===== config.mk =====
export PLATFORM = ihp-sg13g2
export DESIGN_NAME = bus_arbiter
export DESIGN_NICKNAME = d
export VERILOG_FILES = /design/src/rtl/bus_arbiter.sv
export SDC_FILE = /design/constraint.sdc
export NUM_CORES = 1
export LEC_CHECK = 0
export BUFFER_PORTS_ARGS = -buffer_cell sg13g2_buf_2
export CORE_MARGIN = 22
export CORE_UTILIZATION = 55
export CTS_CLUSTER_SIZE = 4
export DETAILED_ROUTE_END_ITERATION = 10
export GPL_ROUTABILITY_DRIVEN = 1
export HOLD_SLACK_MARGIN = 0.05
export PLACE_DENSITY = 0.95
export REMOVE_ABC_BUFFERS = 1
export SYNTH_ARGS = -nofsm -noshare
export SYNTH_HDL_FRONTEND = slang
export SYNTH_SLANG_ARGS = --single-unit

===== constraint.sdc =====
create_clock -name clk -period 4.1 [get_ports clk]
set_input_delay 0.41 -clock clk [delete_from_list [all_inputs] [get_ports clk]]
set_output_delay 0.41 -clock clk [all_outputs]
set_load 0.005 [all_outputs]

===== src/rtl/bus_arbiter.sv =====
// Two-master round-robin arbiter in front of a single RAM port.
// Each master posts a single read or write request. The arbiter accepts
// one master at a time and drives the RAM's four-phase handshake:
//   pin up -> ACK up -> pin down -> ACK down -> done.
// A watchdog aborts any handshake that stalls for TIMEOUT cycles.
// RAM_ACK / RAM_READ_PIN / RAM_WRITE_PIN select the bit positions used
// inside the 32-bit RAM control and status words.
module bus_arbiter #(
   parameter int unsigned TIMEOUT       = 1024,
   parameter int unsigned RAM_ACK       = 0,
   parameter int unsigned RAM_READ_PIN  = 0,
   parameter int unsigned RAM_WRITE_PIN = 1
) (
   input  logic        clk,
   input  logic        rst,
   input  logic        m0_req,
   input  logic        m1_req,
   input  logic        m0_we,
   input  logic        m1_we,
   input  logic [31:0] m0_addr,
   input  logic [31:0] m1_addr,
   input  logic [31:0] m0_wdata,
   input  logic [31:0] m1_wdata,
   output logic        m0_gnt,
   output logic        m1_gnt,
   output logic        m0_done,
   output logic        m1_done,
   output logic [31:0] m0_rdata,
   output logic [31:0] m1_rdata,
   input  logic [31:0] ram_ctrl_from_hw,
   output logic [31:0] ram_ctrl_to_hw,
   output logic [31:0] addr,
   input  logic [31:0] data_from_hw,
   output logic [31:0] data_to_hw,
   output logic        busy,
   output logic        timeout_err
);

   typedef enum logic [1:0] {
      IDLE,
      WAIT_ACK,
      WAIT_REL
   } state_t;

   localparam logic [31:0] ABORT_RDATA = 32'hDEAD_BEEF;

   state_t      r_state;
   logic        r_owner;       // master being served: 0 = m0, 1 = m1
   logic        r_last;        // master served most recently: 0 = m0, 1 = m1
   logic        r_we;          // latched direction of the transaction in flight
   logic [31:0] r_cnt;         // cycles spent waiting on the RAM handshake
   logic [31:0] r_ctrl;
   logic [31:0] r_addr;
   logic [31:0] r_data_to_hw;
   logic [31:0] r_m0_rdata;
   logic [31:0] r_m1_rdata;
   logic        r_m0_gnt;
   logic        r_m1_gnt;
   logic        r_m0_done;
   logic        r_m1_done;
   logic        r_busy;
   logic        r_timeout_err;

   logic        w_any_req;
   logic        w_pick_m1;
   logic        w_we;
   logic [31:0] w_addr;
   logic [31:0] w_wdata;
   logic        w_ack;
   logic [31:0] w_issue_ctrl;
   logic [31:0] w_cnt_next;
   logic        w_timeout;
   logic        w_unused_status;

   // Only one status bit is consumed; the remaining bits are folded here on purpose.
   assign w_unused_status = ^ram_ctrl_from_hw;

   // On a tie, the master that did not go last wins.
   // A lone requester always wins.
   assign w_any_req = m0_req | m1_req;
   assign w_pick_m1 = m1_req & (~m0_req | ~r_last);
   assign w_we      = w_pick_m1 ? m1_we    : m0_we;
   assign w_addr    = w_pick_m1 ? m1_addr  : m0_addr;
   assign w_wdata   = w_pick_m1 ? m1_wdata : m0_wdata;
   assign w_ack     = ram_ctrl_from_hw[RAM_ACK];

   // The watchdog fires on the edge at which the wait count would reach TIMEOUT.
   assign w_cnt_next = r_cnt + 32'd1;
   assign w_timeout  = (r_state != IDLE) && (w_cnt_next == TIMEOUT);

   // Build the control word for a new transaction: exactly one of READ/WRITE pins.
   always_comb begin
      // NOTE: every always_comb output gets a default first so no path can infer a latch.
      w_issue_ctrl                = '0;
      w_issue_ctrl[RAM_READ_PIN]  = ~w_we;
      w_issue_ctrl[RAM_WRITE_PIN] = w_we;
   end

   // Arbitration and RAM handshake FSM; every output is a register written here.
   always_ff @(posedge clk) begin
      // NOTE: sequential state uses non-blocking (<=) so all registers update together on the edge.
      if (!rst) begin
         r_state       <= IDLE;
         r_owner       <= 1'b0;
         r_last        <= 1'b1;
         r_we          <= 1'b0;
         r_cnt         <= '0;
         r_ctrl        <= '0;
         r_addr        <= '0;
         r_data_to_hw  <= '0;
         r_m0_rdata    <= '0;
         r_m1_rdata    <= '0;
         r_m0_gnt      <= 1'b0;
         r_m1_gnt      <= 1'b0;
         r_m0_done     <= 1'b0;
         r_m1_done     <= 1'b0;
         r_busy        <= 1'b0;
         r_timeout_err <= 1'b0;
      end else begin
         r_m0_gnt  <= 1'b0;
         r_m1_gnt  <= 1'b0;
         r_m0_done <= 1'b0;
         r_m1_done <= 1'b0;

         if (w_timeout) begin
            r_ctrl        <= '0;
            r_timeout_err <= 1'b1;
            r_last        <= r_owner;
            r_busy        <= 1'b0;
            r_state       <= IDLE;
            if (r_owner) begin
               r_m1_rdata <= ABORT_RDATA;
               r_m1_done  <= 1'b1;
            end else begin
               r_m0_rdata <= ABORT_RDATA;
               r_m0_done  <= 1'b1;
            end
         end else begin
            case (r_state)
               IDLE: begin
                  // A RAM still holding ACK from a previous cycle blocks any new issue.
                  if (w_any_req && !w_ack) begin
                     r_owner      <= w_pick_m1;
                     r_we         <= w_we;
                     r_addr       <= w_addr;
                     r_data_to_hw <= w_we ? w_wdata : 32'd0;
                     r_ctrl       <= w_issue_ctrl;
                     r_cnt        <= '0;
                     r_busy       <= 1'b1;
                     r_m0_gnt     <= ~w_pick_m1;
                     r_m1_gnt     <= w_pick_m1;
                     r_state      <= WAIT_ACK;
                  end
               end

               WAIT_ACK: begin
                  r_cnt <= w_cnt_next;
                  if (w_ack) begin
                     r_ctrl <= '0;
                     if (!r_we) begin
                        if (r_owner) r_m1_rdata <= data_from_hw;
                        else         r_m0_rdata <= data_from_hw;
                     end
                     r_state <= WAIT_REL;
                  end
               end

               WAIT_REL: begin
                  r_cnt <= w_cnt_next;
                  if (!w_ack) begin
                     r_m0_done <= ~r_owner;
                     r_m1_done <= r_owner;
                     r_last    <= r_owner;
                     r_busy    <= 1'b0;
                     r_state   <= IDLE;
                  end
               end

               default: begin
                  r_ctrl  <= '0;
                  r_busy  <= 1'b0;
                  r_state <= IDLE;
               end
            endcase
         end
      end
   end

   assign m0_gnt         = r_m0_gnt;
   assign m1_gnt         = r_m1_gnt;
   assign m0_done        = r_m0_done;
   assign m1_done        = r_m1_done;
   assign m0_rdata       = r_m0_rdata;
   assign m1_rdata       = r_m1_rdata;
   assign ram_ctrl_to_hw = r_ctrl;
   assign addr           = r_addr;
   assign data_to_hw     = r_data_to_hw;
   assign busy           = r_busy;
   assign timeout_err    = r_timeout_err;

endmodule


**Word level (Yosys, flattened, before mapping)**

Index checks and enable logic that the tools add are counted.

- Flip-flop bits (word level): 203
- Output and inout bits: 166
- Word-level logic and storage cells: 102

- Add/subtract/negate cells: 1
- Bitwise logic cells: 14
- Reductions and logical operators: 20
- Multiplexer cells: 39
- Eq/ne operators: 12

Operators by type and width:

| cell | number |
|---|---|
| $mux 32 | 18 |
| $pmux 32 s3 | 1 |
| $pmux 32 s2 | 1 |
| $add 32x1->32 const B | 1 |
| $eq 32x11->1 const B | 1 |
| $reduce_and 3->1 | 5 |
| $mux 1 | 14 |
| $not 1->1 | 11 |
| $ne 2x2->1 const B | 5 |
| $reduce_and 5->1 | 2 |
| $reduce_bool 2->1 | 5 |
| $mux 2 | 3 |
| $ne 3x3->1 const B | 2 |
| $pmux 2 s3 | 1 |
| $ne 2x1->1 const B | 2 |
| $reduce_or 2->1 | 2 |
| $reduce_or 4->1 | 1 |
| $pmux 1 s3 | 1 |
| $eq 2x1->1 const B | 1 |
| $eq 2x2->1 const B | 1 |
| $logic_and 1x1->1 | 2 |
| $logic_not 2->1 | 1 |
| $or 1x1->1 | 2 |
| $reduce_and 2->1 | 1 |
| 2 further kinds | 2 |

**Longest topological paths before layout**

- Depth after elaboration: 7
- Mapped depth: 12

**Worst setup path after synthesis**

OpenSTA, ideal clock, no wires.

- Kind: register to register
- Start point: reg r_cnt[14]
- End point: reg r_m0_rdata[10], in the netlist m0_rdata[10]
- Arrival: 1.726 ns
- Buffers on the path: 2
- Setup slack: 2.236 ns
- Data required time: 3.962 ns
- Clock period less this slack: 1.864 ns
- Stages on the path, launching flop included: 11
- Cell sequence: dfrbpq_1 > nand4_1 > buf_4 > or4_2 > nor4_2 > a22oi_1 > or2_1 > nor4_2 > a21oi_2 > buf_8 > a221oi_1

- Cells in the longest elaborated chain, start to end: 5
- Elaborated cells on any way between the ends: 9

Ends and longest elaborated chain:

| element | line | text |
|---|---|---|
| start, declared | 51 | `logic [31:0] r_cnt;` |
| start signal, assigned | 157 | `r_cnt <= w_cnt_next;` |
| start signal, assigned | 169 | `r_cnt <= w_cnt_next;` |
| $add 32x1->32 * | 88 | `assign w_cnt_next = r_cnt + 32'd1;` |
| $eq 32x11->1 * | 89 | `assign w_timeout = (r_state != IDLE) && (w_cnt_next == TIMEOUT);` |
| $logic_and 1x1->1 * | 89 |  |
| $ne 2x1->1 (no line), or another cell as far along | - |  |
| $reduce_and 5->1 (no line) | - |  |
| end signal, assigned | 162 | `else r_m0_rdata <= data_from_hw;` |
| end, declared | 55 | `logic [31:0] r_m0_rdata;` |

Mark *: on every way between the ends. The rest lies on a longest branch, timed or not.
A chain may end at the register's enable or synchronous reset.

**Worst setup path in the final report**

- Start point: reg r_cnt[10]
- End point: reg r_m0_rdata[25], in the netlist m0_rdata[25]

The elaborated chain is that of the path after synthesis.

==> results.ini <==
[status]
status = finished, violations left
violations = max-fanout violations

[floorplan]
die_y_um = 217
io_pins = 364
core_um2 = 29400
fp.dieArea_um2 = 47100
die-width_um = 217
start_util_pct = 56.0
rows = 45
tap_cells = 0

[hold_path]
min_path_type = in -> reg

[setup_path]
end_kind = register
crit_fanout = 7
startpoint_type = register
arrival_ns = 3.06
crit_required_ns = 4.32
critPathKind = reg -> reg

[clocking]
clk_pin_slew_ns = 0.03
numCtsBuffers = 49
cts.sinks = 173
cts_setup_buffers = 0
cts_tree = done
ctsHoldBuffers = 0
cts_max_path_buffers = 3
cts_max_level = 5
cts_resized = 0
clock_latency_ns = 0.37
root_buffer = buf_8

[route]
vias_per_cell = 5.78
ant_nets = 0
wl_per_cell_um = 27.6
firstDrtPassIters = 5
drt_iter0_markers = 699
wl_mm = 43.6
drcViolationCount = 0
num_vias = 9143

[place]
placed_cells = 1519
dpl.hpwl_mm = 34.9
gp_congestion = 0.627
port_buffers = 302

[power]
peakVddDrop_mv = 3.16
total_power_mw = 4.45
leakagePower_nw = 637
p_per_area_nw_per_um2 = 204

[sta]
rsz0062_at_grt = no
max_freq_ghz = 0.352
period_minus_slack_ns = 2.84
slew_viol_final = 0
tns_ns = 0
fanout_violations = 1
setup_viol = 0
max_slew_margin_pct = 80.2
period_share_pct = 69.3
skew_ns = 0.00814
hold_viol = 0
tightest_slew_ns = 0.497

[yosys]
synth_mux_area_share_pct = 4.11
yosysTopAreaCellShare_pct = 51.5
synth_compound_area_share_pct = 13.4
seq_area_frac_synth_pct = 51.5
synth_simple_gate_area_share_pct = 21.5
synth_comb_area_leader = simple AND/OR/NAND/NOR gates
synthCells = 1042
synth_area_per_cell_um2 = 15.8
ys_seq_elements = 173
yosys_warnings = 1
synth_area_um2 = 16500
synth-main-ff-cell = dfrbpq_1
netlist_top_cells_area = dfrbpq_1 51%, a21oi_1 5.7%, nor2_1 5.3%
synth_xor_area_share_pct = 0.264
post_synth_num_cell_types = 38
yosysTopAreaCell = dfrbpq_1

[layout]
final_util_pct = 74.4
final_nets = 1768
diodes = 0
area_growth_pct = 32.8
drive_gt1_share_pct = 23.3
stdcell_count = 1581

[global_route]
grt_pass1_wl_mm = 65.4
grt_pass1_vias = 8976
overflow = 0
grt.total_usage_pct = 12.1
grt_max_degree = 17
antenna_found_initial = 0

[flow_run]
cap_viol_max_count = 0

## flip-flops by register name, indices dropped and copies added (netlist names), 2 cells and up
| signal | flops |
|---|---|
| addr | 32 |
| data_to_hw | 32 |
| m0_rdata | 32 |
| m1_rdata | 32 |
| r_cnt | 32 |
| r_state | 2 |
| ram_ctrl_to_hw | 2 |
## cell families after synthesis
family / Yosys count
and+or+nand+nor: 413
AOI/OAI and AO/OA: 209
buffers and inverters: 205
DFF: 173
muxes: 37
xor gates and xnor gates: 3
other: 2
## layout by cell type, fill, tap and decap left out, types with 34 or more instances in the layout
cell      netlist  routed
mux2_1         34      34
a21oi_1       103     103
buf_2          10     302
tiehi           1     173
nor2_1        121     121
inv_1          84      97
buf_1          99      95
nor3_1         71      71
and2_1         57      57
o21ai_1        47      47
a221oi_1       48      48
nand2_1        82      82
dfrbpq_1      173     173
## area by class of cell
type,instances,area [µm²]
tie cells,203,1470
clock buffers,49,1500
inverters,84,457
clock inverters,13,70.8
multi-input cells,662,6460
flip-flops and latches,173,8480
fillers,1197,7530
repair buffers,397,3430
## through the flow
stage               hold WS (ns)  instance area, µm²  worst slack, ns
floorplan                  0.275               16900             1.66
global placement           0.285               20300             1.55
detailed placement         0.292               20300             1.44
CTS                        0.198               21900             1.38
finish                     0.214               21900             1.26
global route               0.194               21900             1.13
## where the power goes
part | switching (mW) | total, mW | internal [mW]
logic | 0.204 | 0.351 | 0.147
registers | 0.0237 | 2.39 | 2.36
clock network | 0.549 | 1.72 | 1.17
## metal layers
| layer | routed length (µm) | global-route usage, % | vias up | share of wire (%) |
|---|---|---|---|---|
| Metal5 | 68 | 0 | - | 0.16 |
| Metal4 | 3140 | 0.963 | 6 | 7.2 |
| Metal3 | 16700 | 16.1 | 447 | 38 |
| Metal2 | 23700 | 33.3 | 4185 | 54 |
| Metal1 | - | - | 4505 | - |
## worst max-delay path, stage by stage (launching register included)
cell and delay, ns:
dfrbpq_1 0.23, nand4_1 0.36, nor4_1 0.44, and2_1 0.22, xor2_1 0.09, nand3b_1 0.14
nor4_2 0.35, a21oi_2 0.18, buf_1 0.17, buf_1 0.16, buf_1 0.16, a221oi_1 0.19
## final timing paths
check | start | end | slack [ns] | depth (start not counted)
setup / recovery | r_cnt[10]$_SDFFE_PN0P_ | m0_rdata[25]$_SDFFE_PN0P_ | 1.26 | 11
hold / removal | ram_ctrl_from_hw[0] | r_state[1]$_SDFFE_PP0P_ | 0.21 | 2
setup reg to reg | r_cnt[10]$_SDFFE_PN0P_ | m0_rdata[25]$_SDFFE_PN0P_ | 1.26 | 11
hold reg to reg | m0_rdata[24]$_SDFFE_PN0P_ | m0_rdata[24]$_SDFFE_PN0P_ | 0.30 | 2
## synthesized netlist by cell type (3+ instances only)
cell type / instances
dfrbpq_1: 173
nor2_1: 121
a21oi_1: 103
buf_1: 99
inv_1: 84
nand2_1: 82
nor3_1: 71
and2_1: 57
a221oi_1: 48
o21ai_1: 47
mux2_1: 34
nand3_1: 29
buf_2: 10
buf_8: 9
nand4_1: 9
nor4_1: 9
or2_1: 7
a21o_1: 6
nand3b_1: 5
nor2b_1: 4
and4_1: 3
buf_4: 3
mux2_2: 3
nor2_2: 3
nor4_2: 3
xor2_1: 3
Power figures use the tool's default switching activity.
